===== src/rtl/jbi_jpack_flow_ctl_if.sv =====
// Handshake bundle between the inbound queue trackers and the AOK/DOK flow-control block.
// The master side drives the enqueue/dequeue strobes and busy; the slave side returns requests and status.
interface jbi_jpack_flow_ctl_if #(
  parameter int unsigned CW = 5
);
  logic          hdr_enq;
  logic          hdr_deq;
  logic          dat_enq;
  logic          dat_deq;
  logic          jpack_busy;
  logic          send_aok_off;
  logic          send_dok_off;
  logic          send_aok_on;
  logic          send_dok_on;
  logic          aok_state;
  logic          dok_state;
  logic [CW-1:0] hdr_cnt;
  logic [CW-1:0] dat_cnt;
  logic          cnt_ovf_err;
  logic          cnt_unf_err;

  modport master (
    output hdr_enq, hdr_deq, dat_enq, dat_deq, jpack_busy,
    input  send_aok_off, send_dok_off, send_aok_on, send_dok_on,
    input  aok_state, dok_state, hdr_cnt, dat_cnt, cnt_ovf_err, cnt_unf_err
  );

  modport slave (
    input  hdr_enq, hdr_deq, dat_enq, dat_deq, jpack_busy,
    output send_aok_off, send_dok_off, send_aok_on, send_dok_on,
    output aok_state, dok_state, hdr_cnt, dat_cnt, cnt_ovf_err, cnt_unf_err
  );
endinterface


===== src/rtl/jbi_jpack_flow_ctl.sv =====
// AOK/DOK flow-control request generator: tracks header/data queue occupancy and
// issues at most one hysteresis-driven on/off request per cycle to the J_PACK_OUT generator.
module jbi_jpack_flow_ctl #(
  parameter int unsigned CW         = 5,
  parameter int unsigned HDR_DEPTH  = 16,
  parameter int unsigned HDR_OFF_TH = 12,
  parameter int unsigned HDR_ON_TH  = 8,
  parameter int unsigned DAT_DEPTH  = 16,
  parameter int unsigned DAT_OFF_TH = 12,
  parameter int unsigned DAT_ON_TH  = 8
) (
  input  logic               clk,
  input  logic               rst,
  jbi_jpack_flow_ctl_if.slave bus
);

  localparam int unsigned NREQ = 4;

  localparam logic [CW-1:0] HDR_FULL   = CW'(HDR_DEPTH);
  localparam logic [CW-1:0] HDR_OFF_C  = CW'(HDR_OFF_TH);
  localparam logic [CW-1:0] HDR_ON_C   = CW'(HDR_ON_TH);
  localparam logic [CW-1:0] DAT_FULL   = CW'(DAT_DEPTH);
  localparam logic [CW-1:0] DAT_OFF_C  = CW'(DAT_OFF_TH);
  localparam logic [CW-1:0] DAT_ON_C   = CW'(DAT_ON_TH);
  localparam logic [CW-1:0] CNT_ZERO   = '0;
  localparam logic [CW-1:0] CNT_ONE    = CW'(1);

  // Request selected for issue this cycle; list order is arbitration priority.
  typedef enum logic [2:0] {
    REQ_NONE    = 3'd0,
    REQ_AOK_OFF = 3'd1,
    REQ_DOK_OFF = 3'd2,
    REQ_AOK_ON  = 3'd3,
    REQ_DOK_ON  = 3'd4
  } req_e;

  // One-hot send register bit positions.
  localparam int unsigned S_AOK_OFF = 0;
  localparam int unsigned S_DOK_OFF = 1;
  localparam int unsigned S_AOK_ON  = 2;
  localparam int unsigned S_DOK_ON  = 3;

  logic [CW-1:0]   hdr_cnt_q, hdr_cnt_d;
  logic [CW-1:0]   dat_cnt_q, dat_cnt_d;
  logic            aok_q, aok_d;
  logic            dok_q, dok_d;
  logic [NREQ-1:0] send_q, send_d;
  logic            ovf_q, ovf_d;
  logic            unf_q, unf_d;

  logic            hdr_ovf, hdr_unf;
  logic            dat_ovf, dat_unf;
  logic            need_aok_off, need_aok_on;
  logic            need_dok_off, need_dok_on;
  req_e            sel;

  // Header occupancy: simultaneous enq+deq is a no-op even at the limits.
  always_comb begin
    hdr_cnt_d = hdr_cnt_q;
    hdr_ovf   = 1'b0;
    hdr_unf   = 1'b0;
    unique case ({bus.hdr_enq, bus.hdr_deq})
      2'b10: begin
        if (hdr_cnt_q == HDR_FULL) hdr_ovf   = 1'b1;
        else                       hdr_cnt_d = hdr_cnt_q + CNT_ONE;
      end
      2'b01: begin
        if (hdr_cnt_q == CNT_ZERO) hdr_unf   = 1'b1;
        else                       hdr_cnt_d = hdr_cnt_q - CNT_ONE;
      end
      default: ;
    endcase
  end

  // Data occupancy, same rules as the header channel.
  always_comb begin
    dat_cnt_d = dat_cnt_q;
    dat_ovf   = 1'b0;
    dat_unf   = 1'b0;
    unique case ({bus.dat_enq, bus.dat_deq})
      2'b10: begin
        if (dat_cnt_q == DAT_FULL) dat_ovf   = 1'b1;
        else                       dat_cnt_d = dat_cnt_q + CNT_ONE;
      end
      2'b01: begin
        if (dat_cnt_q == CNT_ZERO) dat_unf   = 1'b1;
        else                       dat_cnt_d = dat_cnt_q - CNT_ONE;
      end
      default: ;
    endcase
  end

  // Needs derive from registered state, so a request drops as soon as its state bit flips.
  always_comb begin
    need_aok_off = aok_q  && (hdr_cnt_q >= HDR_OFF_C);
    need_aok_on  = !aok_q && (hdr_cnt_q <= HDR_ON_C);
    need_dok_off = dok_q  && (dat_cnt_q >= DAT_OFF_C);
    need_dok_on  = !dok_q && (dat_cnt_q <= DAT_ON_C);
  end

  // Fixed-priority arbitration, suppressed entirely while downstream is busy.
  always_comb begin
    sel = REQ_NONE;
    if (!bus.jpack_busy) begin
      if      (need_aok_off) sel = REQ_AOK_OFF;
      else if (need_dok_off) sel = REQ_DOK_OFF;
      else if (need_aok_on)  sel = REQ_AOK_ON;
      else if (need_dok_on)  sel = REQ_DOK_ON;
    end
  end

  // Next-state for send pulses, AOK/DOK state bits and error pulses.
  always_comb begin
    send_d = '0;
    aok_d  = aok_q;
    dok_d  = dok_q;
    ovf_d  = hdr_ovf | dat_ovf;
    unf_d  = hdr_unf | dat_unf;
    unique case (sel)
      REQ_AOK_OFF: begin
        send_d[S_AOK_OFF] = 1'b1;
        aok_d             = 1'b0;
      end
      REQ_DOK_OFF: begin
        send_d[S_DOK_OFF] = 1'b1;
        dok_d             = 1'b0;
      end
      REQ_AOK_ON: begin
        send_d[S_AOK_ON] = 1'b1;
        aok_d            = 1'b1;
      end
      REQ_DOK_ON: begin
        send_d[S_DOK_ON] = 1'b1;
        dok_d            = 1'b1;
      end
      default: ;
    endcase
  end

  always_ff @(posedge clk or posedge rst) begin
    if (rst) begin
      hdr_cnt_q <= '0;
      dat_cnt_q <= '0;
      aok_q     <= 1'b1;
      dok_q     <= 1'b1;
      send_q    <= '0;
      ovf_q     <= 1'b0;
      unf_q     <= 1'b0;
    end else begin
      hdr_cnt_q <= hdr_cnt_d;
      dat_cnt_q <= dat_cnt_d;
      aok_q     <= aok_d;
      dok_q     <= dok_d;
      send_q    <= send_d;
      ovf_q     <= ovf_d;
      unf_q     <= unf_d;
    end
  end

  assign bus.send_aok_off = send_q[S_AOK_OFF];
  assign bus.send_dok_off = send_q[S_DOK_OFF];
  assign bus.send_aok_on  = send_q[S_AOK_ON];
  assign bus.send_dok_on  = send_q[S_DOK_ON];
  assign bus.aok_state    = aok_q;
  assign bus.dok_state    = dok_q;
  assign bus.hdr_cnt      = hdr_cnt_q;
  assign bus.dat_cnt      = dat_cnt_q;
  assign bus.cnt_ovf_err  = ovf_q;
  assign bus.cnt_unf_err  = unf_q;

endmodule


===== src/flat_wrapper.sv =====
// flat-port wrapper written by rule: the top's interface ports become plain ports
module jbi_jpack_flow_ctl_flat 
#(
  parameter int unsigned CW         = 5,
  parameter int unsigned HDR_DEPTH  = 16,
  parameter int unsigned HDR_OFF_TH = 12,
  parameter int unsigned HDR_ON_TH  = 8,
  parameter int unsigned DAT_DEPTH  = 16,
  parameter int unsigned DAT_OFF_TH = 12,
  parameter int unsigned DAT_ON_TH  = 8
)
  (clk, rst, bus_hdr_enq, bus_hdr_deq, bus_dat_enq, bus_dat_deq, bus_jpack_busy, bus_send_aok_off, bus_send_dok_off, bus_send_aok_on, bus_send_dok_on, bus_aok_state, bus_dok_state, bus_hdr_cnt, bus_dat_cnt, bus_cnt_ovf_err, bus_cnt_unf_err);
  jbi_jpack_flow_ctl_if #(.CW(CW)) bus_i ();
  input  logic clk;
  input  logic rst;
  input wire logic [$bits(bus_i.hdr_enq)-1:0] bus_hdr_enq;
  input wire logic [$bits(bus_i.hdr_deq)-1:0] bus_hdr_deq;
  input wire logic [$bits(bus_i.dat_enq)-1:0] bus_dat_enq;
  input wire logic [$bits(bus_i.dat_deq)-1:0] bus_dat_deq;
  input wire logic [$bits(bus_i.jpack_busy)-1:0] bus_jpack_busy;
  output wire logic [$bits(bus_i.send_aok_off)-1:0] bus_send_aok_off;
  output wire logic [$bits(bus_i.send_dok_off)-1:0] bus_send_dok_off;
  output wire logic [$bits(bus_i.send_aok_on)-1:0] bus_send_aok_on;
  output wire logic [$bits(bus_i.send_dok_on)-1:0] bus_send_dok_on;
  output wire logic [$bits(bus_i.aok_state)-1:0] bus_aok_state;
  output wire logic [$bits(bus_i.dok_state)-1:0] bus_dok_state;
  output wire logic [$bits(bus_i.hdr_cnt)-1:0] bus_hdr_cnt;
  output wire logic [$bits(bus_i.dat_cnt)-1:0] bus_dat_cnt;
  output wire logic [$bits(bus_i.cnt_ovf_err)-1:0] bus_cnt_ovf_err;
  output wire logic [$bits(bus_i.cnt_unf_err)-1:0] bus_cnt_unf_err;
  assign bus_i.hdr_enq = bus_hdr_enq;
  assign bus_i.hdr_deq = bus_hdr_deq;
  assign bus_i.dat_enq = bus_dat_enq;
  assign bus_i.dat_deq = bus_dat_deq;
  assign bus_i.jpack_busy = bus_jpack_busy;
  assign bus_send_aok_off = bus_i.send_aok_off;
  assign bus_send_dok_off = bus_i.send_dok_off;
  assign bus_send_aok_on = bus_i.send_aok_on;
  assign bus_send_dok_on = bus_i.send_dok_on;
  assign bus_aok_state = bus_i.aok_state;
  assign bus_dok_state = bus_i.dok_state;
  assign bus_hdr_cnt = bus_i.hdr_cnt;
  assign bus_dat_cnt = bus_i.dat_cnt;
  assign bus_cnt_ovf_err = bus_i.cnt_ovf_err;
  assign bus_cnt_unf_err = bus_i.cnt_unf_err;
  jbi_jpack_flow_ctl #(.CW(CW), .HDR_DEPTH(HDR_DEPTH), .HDR_OFF_TH(HDR_OFF_TH), .HDR_ON_TH(HDR_ON_TH), .DAT_DEPTH(DAT_DEPTH), .DAT_OFF_TH(DAT_OFF_TH), .DAT_ON_TH(DAT_ON_TH)) u_core (.clk(clk), .rst(rst), .bus(bus_i));
endmodule

===== config.mk =====
export PLATFORM = ihp-sg13g2
export DESIGN_NAME = jbi_jpack_flow_ctl_flat
export DESIGN_NICKNAME = d
export VERILOG_FILES = /design/src/rtl/jbi_jpack_flow_ctl_if.sv /design/src/rtl/jbi_jpack_flow_ctl.sv /design/src/flat_wrapper.sv
export SDC_FILE = /design/constraint.sdc
export NUM_CORES = 1
export LEC_CHECK = 0
export BUFFER_PORTS_ARGS = -buffer_cell sg13g2_buf_2
export CAP_MARGIN = 40
export CORE_AREA = 25 25 88 91
export CTS_CLUSTER_SIZE = 8
export DETAILED_ROUTE_END_ITERATION = 12
export DIE_AREA = 0 0 113 116
export GPL_ROUTABILITY_DRIVEN = 0
export PLACE_DENSITY = 0.74
export SLEW_MARGIN = 20
export SYNTH_ARGS = -nofsm -noshare
export SYNTH_HDL_FRONTEND = slang
export SYNTH_SLANG_ARGS = --single-unit
export TNS_END_PERCENT = 10

===== constraint.sdc =====
create_clock -name clk -period 1.5 [get_ports clk]
set_input_delay 0.225 -clock clk [delete_from_list [all_inputs] [get_ports clk]]
set_output_delay 0.225 -clock clk [all_outputs]
set_load 0.02 [all_outputs]

Yosys cells after proc, flatten, opt, wreduce, memory -nomap -nowiden
Cells that the tools add are included.
W data, S select, Z words.
Word-level totals
  register bits after elaboration: 18
  bits in latches: 0
  bits in writable memories: 0
  bits in read-only memories: 0
  output and inout port bits: 18
  word-level logic and storage cells: 70
  memories kept: 0
Cells by class
  add/sub/neg operators: 4
  multipliers: 0
  divide/modulo/power cells: 0
  $lt $le $gt $ge: 4
  eq/ne operators: 14
  shift operators: 0
  mux-type cells: 25
  bitwise operators: 2
  reduce and logical (&&, ||, !) cells: 14
Operators by type and width (number)
  $mux W5: 4
  $pmux W5 S2: 2
  $mux W3: 5
  $mux W1: 12
  $add A5 B1 Y5 const B: 2
  $eq A5 B5 Y1 const B: 2
  $ge A5 B4 Y1 const B: 2
  $le A5 B4 Y1 const B: 2
  $logic_not A5 Y1: 2
  $sub A5 B1 Y5 const B: 2
  $ne A2 B2 Y1 const B: 4
  $reduce_bool A2 Y1: 4
  $eq A3 B2 Y1 const B: 2
  $reduce_and A3 Y1: 2
  $eq A2 B1 Y1 const B: 2
  $eq A2 B2 Y1 const B: 2
  $logic_and A1 B1 Y1: 4
  $pmux W1 S2: 2
  $eq A3 B1 Y1 const B: 1
  $eq A3 B3 Y1 const B: 1
  $logic_not A1 Y1: 2
  $or A1 B1 Y1: 2

Logic depth before layout (Yosys ltp)
Gate-level depths: netlist of run 1.
  depth in word-level cells: 9
  gate-level depth with buffers: 5
  depth with buffers taken out: 4

Worst setup path after synthesis of run 1
Ideal clock, no wire load.
  path kind: reg-to-reg
  start: register u_core.dat_cnt_q[0] (netlist: u_core.bus.dat_cnt[0])
  end: register u_core.dat_cnt_q[4] (netlist: u_core.bus.dat_cnt[4])
  library setup time: 0.138 ns
  data arrival time: 0.833 ns
  required time: 1.362 ns
  path slack: 0.529 ns
  cell stages (with the launch flop): 6
  path buffers: 1
  clock period less this slack: 0.971 ns
  cell sequence: dfrbpq_1 buf_16 and2_1 nand4_1 xor2_1 a221oi_1
Between the ends
  longest elaborated chain between the ends: 3
Ends and longest elaborated chain
  start: declaration: line jbi_jpack_flow_ctl.sv:44  | logic [CW-1:0] dat_cnt_q, dat_cnt_d;
  start signal: assignment: line jbi_jpack_flow_ctl.sv:151  | dat_cnt_q <= dat_cnt_d;
  $sub A5 B1 Y5, or another cell as far along: line jbi_jpack_flow_ctl.sv:87  | else dat_cnt_d = dat_cnt_q - CNT_ONE;
  $mux W5, or another cell as far along: line jbi_jpack_flow_ctl.sv:86  | if (dat_cnt_q == CNT_ZERO) dat_unf = 1'b1;
  $pmux W5 S2 or $reduce_and A3 Y1 (tied branches)
Several ways; a longest one is shown, not always the timed one. The select of a mux whose other input is x is not followed.
A chain may end at the register's enable or synchronous reset.

Worst setup path in the final report of run 1
Same ends and word-level chain as after synthesis.

==> results of run 1 <==
[per-layer routing]
| metal | track usage (%) | vias up | wire [µm] |
|---|---|---|---|
| Metal5 | 0 | - | 0 |
| Metal4 | 0 | 0 | 57 |
| Metal3 | 5.71 | 17 | 1460 |
| Metal2 | 10.9 | 396 | 2090 |
| Metal1 | - | 493 | - |
[final cells by class]
type,instances,area [µm²]
clock inverters,2,10.9
clock buffers,5,45.4
multi-input cells,86,902
fillers,242,1830
flip-flops and latches,18,882
inverters,8,43.5
repair buffers,34,292
[flip-flops by register name (all words and copies together) (netlist names)]
signal	cells
u_core.bus.dok_state	1
u_core.send_q	4
u_core.bus.hdr_cnt	5
u_core.bus.dat_cnt	5
u_core.bus.aok_state	1
u_core.bus.cnt_unf_err	1
u_core.bus.cnt_ovf_err	1
[how the worst min path moves through the flow]
stage / from / endpoint / slack [ns] / cells past startpoint
global route: bus_jpack_busy / u_core.send_q[0] / 0.17 / 2
global placement: u_core.bus.aok_state / u_core.send_q[0] / 0.26 / 1
detailed placement: u_core.bus.aok_state / u_core.send_q[0] / 0.28 / 1
CTS: bus_jpack_busy / u_core.send_q[0] / 0.17 / 2
finish: bus_jpack_busy / u_core.send_q[0] / 0.18 / 2
floorplan: u_core.bus.aok_state / u_core.send_q[0] / 0.24 / 1
[power groups by stage]
stage | clock, mW | combinational (mW) | sequential [mW]
after detailed placement | 0 | 0.780 | 1.01
after global routing | 0.206 | 0.864 | 1.02
after floorplan | 0 | 0.519 | 1.07
after global placement | 0 | 0.769 | 1.00
final | 0.181 | 0.773 | 1.00
after CTS | 0.185 | 0.783 | 0.999
[kinds of logic after synthesis]
kind of cell | count (synthesis)
compound gates | 26
xor+xnor | 8
buf+inv | 14
flops | 18
mux | 3
simple gates | 49
[stage by stage]
stage / area [µm²] / hold slack (ns) / power, mW
floorplan: 1930 / 0.244 / 1.59
global placement: 2120 / 0.265 / 1.77
detailed placement: 2120 / 0.275 / 1.79
CTS: 2180 / 0.175 / 1.97
global route: 2180 / 0.169 / 2.09
finish: 2180 / 0.183 / 1.95
[layout by cell type, fill, tap and decap left out, drive strengths merged, types with 6 or more instances in the layout]
master	Yosys	routed
and2	6	6
nand3	6	6
inv	8	10
xor2	6	6
nor2b	7	7
nor2	6	6
o21ai	9	9
a21oi	8	8
dfrbpq	18	18
buf	6	39
==> impl_metrics.tcl, run 1 <==
set metrics [dict create \
    status "completed" \
    htreeDepth 2 \
    crit_buf_inv 1 \
    n_antenna_cell 0 \
    p_seq_share_pct 51.2 \
    crit_path_max_fanout 7 \
    grt_pass1_vias 933 \
    rsz0062_at_grt "no" \
    layout-drive-gt1-share_pct 22.2 \
    core-area_um2 4010 \
    synth.mux.area_fraction_pct 2.83 \
    grt_usage_pct 4.03 \
    die_w_um 113 \
    cp.depth 5 \
    combinationalPowerShare_pct 39.6 \
    synth_xor_area_share_pct 6.03 \
    reg2reg_from "u_core.bus.dat_cnt[0]" \
    slowest_delay_ns 0.25 \
    cellPowerDensity_nw_per_um2 898 \
    p_leak_nw 123 \
    switching_share_pct 33.7 \
    power_frac_clock_pct 9.2 \
    relSlewSlack_pct 88.9 \
    syn_avg_cell_area_um2 16.3 \
    reg2reg_depth 5 \
    synth-compound-area-share_pct 13.9 \
    dr.pass1.iters 4 \
    grt_remaining_overflow 0 \
    rrSetupSlack_ns 0.39 \
    fin_setup_tns_ns 0 \
    synth_top_area_share_pct 45.8 \
    cts_sinks 18 \
    cts_buffers 5 \
    hpwlAfterDp_um 2880 \
    fp.dieH_um 116 \
    grt_first_pass_wirelength_um 5810 \
    hold_violations 0 \
    startpoint "u_core.bus.dat_cnt[0]" \
    drc 0 \
    ctsLongestPathBuffers 2 \
    antenna_found_initial 0 \
    ys_types 29 \
    clock.fmax_mhz 898 \
    vias 906 \
    drv_fanout 0 \
    initial_core_util_pct 48.1 \
    nets 160 \
    synthTopCellsByArea "dfrbpq_1 (46%), xor2_1 (4.5%), o21ai_1 (4.2%)" \
    ios 25 \
    fin_skew_ns 0.0129 \
    min_path_type "in -> reg" \
    clk_pin_slew_ns 0.06 \
    drv_cap 0 \
    yosysTopAreaCell "dfrbpq_1" \
    start_kind "flip-flop" \
    wl_per_cell_um 23.5 \
    place_inst 146 \
    drv_slew 0 \
    ant_nets 0 \
    portBuffers 24 \
    ir_drop_uv 6040 \
    synth-seq-cells 18 \
    reg2reg_to "u_core.bus.dat_cnt[4]" \
    worstPathArrival_ns 1.17 \
    crit_end "u_core.bus.dat_cnt[4]" \
    finalNonFillerCells 153 \
    synth_nets 125 \
    worst_slack_ns 0.387 \
    yosys_warnings 1 \
    cp_slowest_cell "dfrbpq_1" \
    cp.required_ns 1.56 \
    synthTopCellsByCount "dfrbpq_1 (18), o21ai_1 (9), inv_1 (8)" \
    critPathKind "reg -> reg" \
    synthSimpleGateAreaFrac_pct 24.0 \
    synth.yosys.seq_area_share_pct 45.8 \
    syn_area_um2 1930 \
    cts.repair.resized 0 \
    synth_most_common_cell "dfrbpq_1" \
    synth_comb_area_leader "simple AND/OR/NAND/NOR gates" \
    end_kind "flip-flop" \
    grt_max_degree 9 \
    finalSetupViolCount 0 \
    viasPerCell 5.92 \
    crit_path_cell_trace "buf_1 > and2_1 > nand4_1 > xor2_1 > a221oi_1" \
    core.rowCount 17 \
    worst_pin_slew_ns 0.278 \
    wl_um 3600 \
    insertion_delay_ns 0.20 \
    cts_setup_buffers 0 \
    ys.flop_type "dfrbpq_1" \
    internal_power_mw 1.30 \
    cts_hold_buf 0 \
    crit_family "simple AND/OR/NAND/NOR gates" \
    dpl_worst_slack_ns 0.439 \
    syn2layout_area_growth_pct 12.9 \
    drtIter0Drc 52 \
    dieArea_um2 13100 \
    finalCriticalPeriod_ns 1.11 \
    nWellTaps 0 \
    synthCells 118 \
    timing.final.crit_share_pct 74.2 \
    cts_tree "done" \
    p_switching_mw 0.658 \
    final_core_util_pct 54.3 \
    cts-root-buf "buf_2" \
]
Power figures use the tool's default switching activity.
==> inputs of run 2 (changes only) <==
--- a/config.mk
+++ b/config.mk
@@ -5,6 +5,7 @@
 export SDC_FILE = /design/constraint.sdc
 export NUM_CORES = 1
 export LEC_CHECK = 0
+export ABC_AREA = 1
 export BUFFER_PORTS_ARGS = -buffer_cell sg13g2_buf_2
 export CAP_MARGIN = 40
 export CORE_AREA = 25 25 88 91
==> constraint.sdc (replaced) <==
create_clock -name clk -period 1 [get_ports clk]
set_input_delay 0.15 -clock clk [delete_from_list [all_inputs] [get_ports clk]]
set_output_delay 0.15 -clock clk [all_outputs]
set_load 0.02 [all_outputs]
==> impl_metrics.tcl, run 2 <==
set metrics [dict create \
    timing.final.crit_share_pct 98.1 \
    clock.fmax_mhz 1020 \
    synth-seq-cells 18 \
    worstPathArrival_ns 1.05 \
    fin_skew_ns 0.0101 \
    end_kind "flip-flop" \
    final_cell_area_um2 2210 \
    synthTopCellsByArea "dfrbpq_1 (48%), nand2_1 (11%), xnor2_1 (7.2%)" \
    synthCells 126 \
    n_fill_cell 250 \
    ant_nets 0 \
    synth_nets 133 \
    drtIter0Drc 46 \
    final_cell_mix "buf_2 (31), nand2_1 (27), inv_1 (19), dfrbpq_1 (16), buf_1 (12)" \
    cts_tree "done" \
    htreeDepth 2 \
    crit_end "u_core.bus.hdr_cnt[2]" \
    worst_pin_slew_ns 0.180 \
    cts_buffers 5 \
    hold_violations 0 \
    nets 178 \
    finalCriticalPeriod_ns 0.981 \
    ctsLongestPathBuffers 2 \
    ys.flop_type "dfrbpq_1" \
    status "completed" \
    dr.pass1.iters 4 \
    start_kind "flip-flop" \
    fp.dieH_um 116 \
    finalSetupViolCount 0 \
    startpoint "u_core.bus.hdr_cnt[2]" \
    synthTopCellsByCount "nand2_1 (27), dfrbpq_1 (18), inv_1 (17)" \
    vias 901 \
    wl_metal3_um 1340 \
    initial_core_util_pct 45.5 \
    grt_remaining_overflow 0 \
    cts-root-buf "buf_2" \
    grt_usage_pct 3.87 \
    reg2reg_to "u_core.bus.hdr_cnt[2]" \
    power.total_mw 2.99 \
    critPathKind "reg -> reg" \
    final_common_cell "buf_2" \
    crit_path_max_fanout 8 \
    core-area_um2 4010 \
    cts_sinks 18 \
    syn_area_um2 1830 \
    dieArea_um2 13100 \
    reg2reg_depth 6 \
    nWellTaps 0 \
    synth.yosys.seq_area_share_pct 48.3 \
    hpwlAfterDp_um 2820 \
    cp.required_ns 1.07 \
    dr_wl_metal4_um 67 \
    die_w_um 113 \
    dpl_cell_area_um2 2100 \
    drv_fanout 0 \
    synth_most_common_cell "nand2_1" \
    drv_cap 0 \
    drv_slew 0 \
    ios 25 \
    ys_types 18 \
    min_path_cells 2 \
    reg2reg_from "u_core.bus.hdr_cnt[2]" \
    portBuffers 24 \
    grt_first_pass_wirelength_um 5490 \
    grt_pass1_vias 874 \
    layout-drive-gt1-share_pct 28.1 \
    yosys_warnings 1 \
    core.rowCount 17 \
    synth_top_area_share_pct 48.3 \
    wl_per_cell_um 21.1 \
    p_leak_nw 119 \
    rrSetupSlack_ns 0.02 \
    ir_drop_uv 7470 \
    viasPerCell 5.27 \
    syn2layout_area_growth_pct 21.3 \
    antenna_found_initial 0 \
    yosysTopAreaCell "dfrbpq_1" \
    min_path_type "in -> reg" \
    n_antenna_cell 0 \
    wl_um 3610 \
    cellPowerDensity_nw_per_um2 1350 \
    grt_max_degree 9 \
    drc 0 \
    clk_pin_slew_ns 0.06 \
    relSlewSlack_pct 92.8 \
    insertion_delay_ns 0.19 \
    wirelength_metal2_um 2200 \
    syn_avg_cell_area_um2 14.5 \
    rsz0062_at_grt "yes" \
]
run 2: cell count changes after synthesis, sizes merged, moves of 3 or more:
| cell | before | now |
|---|---|---|
| a22oi | 5 | 0 |
| and2 | 6 | 0 |
| buf | 6 | 0 |
| inv | 8 | 21 |
| mux2 | 3 | 0 |
| nand2 | 5 | 30 |
| nor2 | 6 | 13 |
| nor2b | 7 | 0 |
| nor4 | 3 | 0 |
| xnor2 | 2 | 9 |
| xor2 | 6 | 1 |
run 2: report_power, final:
part / switching (mW) / internal (mW)
clock network: 0.155 / 0.105
logic: 0.720 / 0.473
registers: 0.157 / 1.38
run 2: final cells by class:
class	instances	area [µm²]	share of cell area, %
Clock buffer	5	45.4	2.05
Clock inverter	2	10.9	0.492
Inverter	21	129	5.82
Multi-Input combinational cell	87	820	37.0
Sequential cell	18	885	40.0
Timing Repair Buffer	38	323	14.6
run 2: how the worst min path moves through the flow:
stage	from	endpoint	slack (ns)
6_report	bus_jpack_busy	u_core.send_q[2]	0.10
5_1_grt	bus_jpack_busy	u_core.send_q[2]	0.09
4_1_cts	bus_jpack_busy	u_core.send_q[0]	0.1
3_5_place_dp	bus_jpack_busy	u_core.send_q[0]	0.30
3_3_place_gp	bus_jpack_busy	u_core.send_q[0]	0.30
2_1_floorplan	bus_jpack_busy	u_core.send_q[2]	0.21
run 2: worst max-delay path, stage by stage, from the launching register on:
cell and delay (ns):
dfrbpq_2 0.21, nor3_2 0.13, nand4_1 0.17, nand2_1 0.10, nor2_2 0.10, buf_1 0.10, a21oi_2 0.06
run 2: kinds of logic (layout without fill, tap and decap cells):
group / count (synthesis) / after routing / synth area share, %
compound gates: 14 / 14 / 6.96
flops: 18 / 18 / 48.3
xor+xnor: 10 / 10 / 7.95
simple gates: 63 / 63 / 29.7
buf+inv: 21 / 66 / 7.06
run 2: repair_timing:
item / CTS / global route
gates resized for setup: 0 / 3
setup buffers: 0 / 7
hold buffers: 0 / 0
setup endpoints to repair: 0 / 10
run 2: metal layers:
layer / global-route usage, % / up-vias / part of all wire (%)
Metal1: - / 505 / -
Metal2: 10.5 / 376 / 61
Metal5: 0 / - / 0
Metal3: 5.43 / 20 / 37
Metal4: 0 / 0 / 1.9
run 2: metrics by stage:
step / util (%) / instances / setup slack [ns] / setup TNS, ns / hold slack (ns)
2_1_floorplan: - / 126 / 0.0868 / 0 / 0.214
3_3_place_gp: 52.3 / 157 / 0.0344 / 0 / 0.297
3_5_place_dp: 52.3 / 157 / 0.0172 / 0 / 0.298
4_1_cts: 53.7 / 164 / 0.0322 / 0 / 0.0968
5_1_grt: 55.2 / 171 / -0.0569 / -0.196 / 0.0881
6_report: 55.2 / 171 / 0.0190 / 0 / 0.103
==> inputs of run 3 (changes only) <==
--- a/config.mk
+++ b/config.mk
@@ -14,6 +14,7 @@
 export DIE_AREA = 0 0 113 116
 export GPL_ROUTABILITY_DRIVEN = 0
 export PLACE_DENSITY = 0.74
+export SETUP_SLACK_MARGIN = 0.1
 export SLEW_MARGIN = 20
 export SYNTH_ARGS = -nofsm -noshare
 export SYNTH_HDL_FRONTEND = slang
==> impl_metrics.tcl, run 3 (same netlist as run 2, synthesis figures left out) <==
set metrics [dict create \
    drtIter0Drc 62 \
    routed.top_layer "Metal4" \
    cts_tree "done" \
    timing.final.crit_share_pct 95.9 \
    nets 183 \
    regArea_um2 894 \
    power.total_mw 3.07 \
    wl_um 3640 \
    ctsLongestPathBuffers 2 \
    drv_cap 0 \
    cellPowerDensity_nw_per_um2 1340 \
    critPathKind "reg -> reg" \
    drc 0 \
    worst_pin_slew_ns 0.225 \
    cp.required_ns 1.08 \
    min_path_type "in -> reg" \
    grt_max_degree 9 \
    final_cell_mix "buf_2 (31), nand2_1 (24), inv_1 (19), buf_1 (17), dfrbpq_1 (11)" \
    insertion_delay_ns 0.19 \
    wirelength_metal2_um 2160 \
    drv_fanout 0 \
    ios 25 \
    n_antenna_cell 0 \
    die_w_um 113 \
    nWellTaps 0 \
    antenna_found_initial 0 \
    portBuffers 24 \
    ant_nets 0 \
    htreeDepth 2 \
    finalNonFillerCells 176 \
    hold_violations 0 \
    initial_core_util_pct 45.5 \
    worst_slack_ns 0.0414 \
    crit_path_max_fanout 7 \
    place_inst 159 \
    drv_slew 0 \
    cts_sinks 18 \
    dpl_worst_slack_ns -0.000559 \
    grt_pass1_vias 955 \
    n_fill_cell 253 \
    grt_first_pass_wirelength_um 5940 \
    core-area_um2 4010 \
    clk_pin_slew_ns 0.06 \
    fp.dieH_um 116 \
    wl_metal3_um 1370 \
    layout-drive-gt1-share_pct 33.5 \
    dr_wl_metal4_um 109 \
    clock.fmax_mhz 1040 \
    finalSetupViolCount 0 \
    finalCriticalPeriod_ns 0.959 \
    viasPerCell 5.51 \
    holdWs_ns 0.101 \
    dieArea_um2 13100 \
    vias 969 \
    end_kind "flip-flop" \
    multi_input_comb_area_um2 849 \
    final_common_cell "buf_2" \
    dr.pass1.iters 4 \
    final_core_util_pct 57.1 \
    hpwlAfterDp_um 2800 \
    relSlewSlack_pct 91.0 \
    grt_usage_pct 4.13 \
    core.rowCount 17 \
    start_kind "flip-flop" \
    wl_per_cell_um 20.7 \
    p_leak_nw 114 \
    cts_buffers 5 \
    cts-root-buf "buf_2" \
    ir_drop_uv 17800 \
    fin_skew_ns 0.0100 \
    worstPathArrival_ns 1.04 \
    grt_remaining_overflow 0 \
    status "completed" \
    syn2layout_area_growth_pct 25.3 \
    rsz0062_at_grt "yes" \
]
-- run 3: cell count changes in the layout (fill, tap and decap cells not counted) --
cell      change
dfrbpq_2      +5
nand2_1       -3
nor3_1        -2
nand2_2       +3
nor2_1        -1
nor3_2        +2
dfrbpq_1      -5
buf_1         +5
nor2_2        +1
-- run 3: final timing paths --
kind,depth (start not counted),from,slack (ns),to
min in group asynchronous,2,rst,0.21,u_core.send_q[2]
min reg2reg,1,u_core.bus.hdr_cnt[0],0.32,u_core.bus.hdr_cnt[0]
min,2,bus_jpack_busy,0.10,u_core.send_q[0]
max reg2reg,7,u_core.bus.dat_cnt[0],0.04,u_core.bus.dat_cnt[4]
max,7,u_core.bus.dat_cnt[0],0.04,u_core.bus.dat_cnt[4]
max in group asynchronous,3,rst,0.50,u_core.bus.aok_state
-- run 3: power breakdown --
part | internal, mW | switching (mW) | total (mW)
combinational | 0.507 | 0.733 | 1.24
clock | 0.105 | 0.160 | 0.265
sequential | 1.40 | 0.166 | 1.56
total | 2.01 | 1.06 | 3.07
-- run 3: area by class of cell --
| type | count | area share (%) |
|---|---|---|
| Multi-Input combinational cell | 87 | 37.1 |
| Inverter | 21 | 5.63 |
| Clock inverter | 2 | 0.476 |
| Timing Repair Buffer | 43 | 15.7 |
| Sequential cell | 18 | 39.1 |
| Clock buffer | 5 | 1.98 |
-- run 3: stage by stage --
step           instance area [µm²]   TNS [ns]
5_1_grt                       2290     -0.109
2_1_floorplan                 1830          0
4_1_cts                       2230          0
6_report                      2290          0
3_5_place_dp                  2110  -0.000559
3_3_place_gp                  2110          0
-- run 3: per-layer routing --
| metal | vias to the layer above | GRT usage [%] |
|---|---|---|
| Metal1 | 513 | - |
| Metal2 | 431 | 11.6 |
| Metal3 | 25 | 5.54 |
| Metal4 | 0 | 0 |
| Metal5 | - | 0 |
-- run 3: what timing repair did --
action	4_1_cts	5_1_grt
gates resized for setup	3	12
pin swaps	8	18
setup endpoints to repair	10	14
setup buffers	7	3
hold buffers	0	0
-- run 3: worst max-delay path: stages (launching register included) --
cell      delay [ns]
dfrbpq_2        0.21
nor3_2          0.14
nand4_1         0.16
nand2_1         0.12
nor2_2          0.10
nand2_2         0.04
nand2_1         0.05
nand2_1         0.03
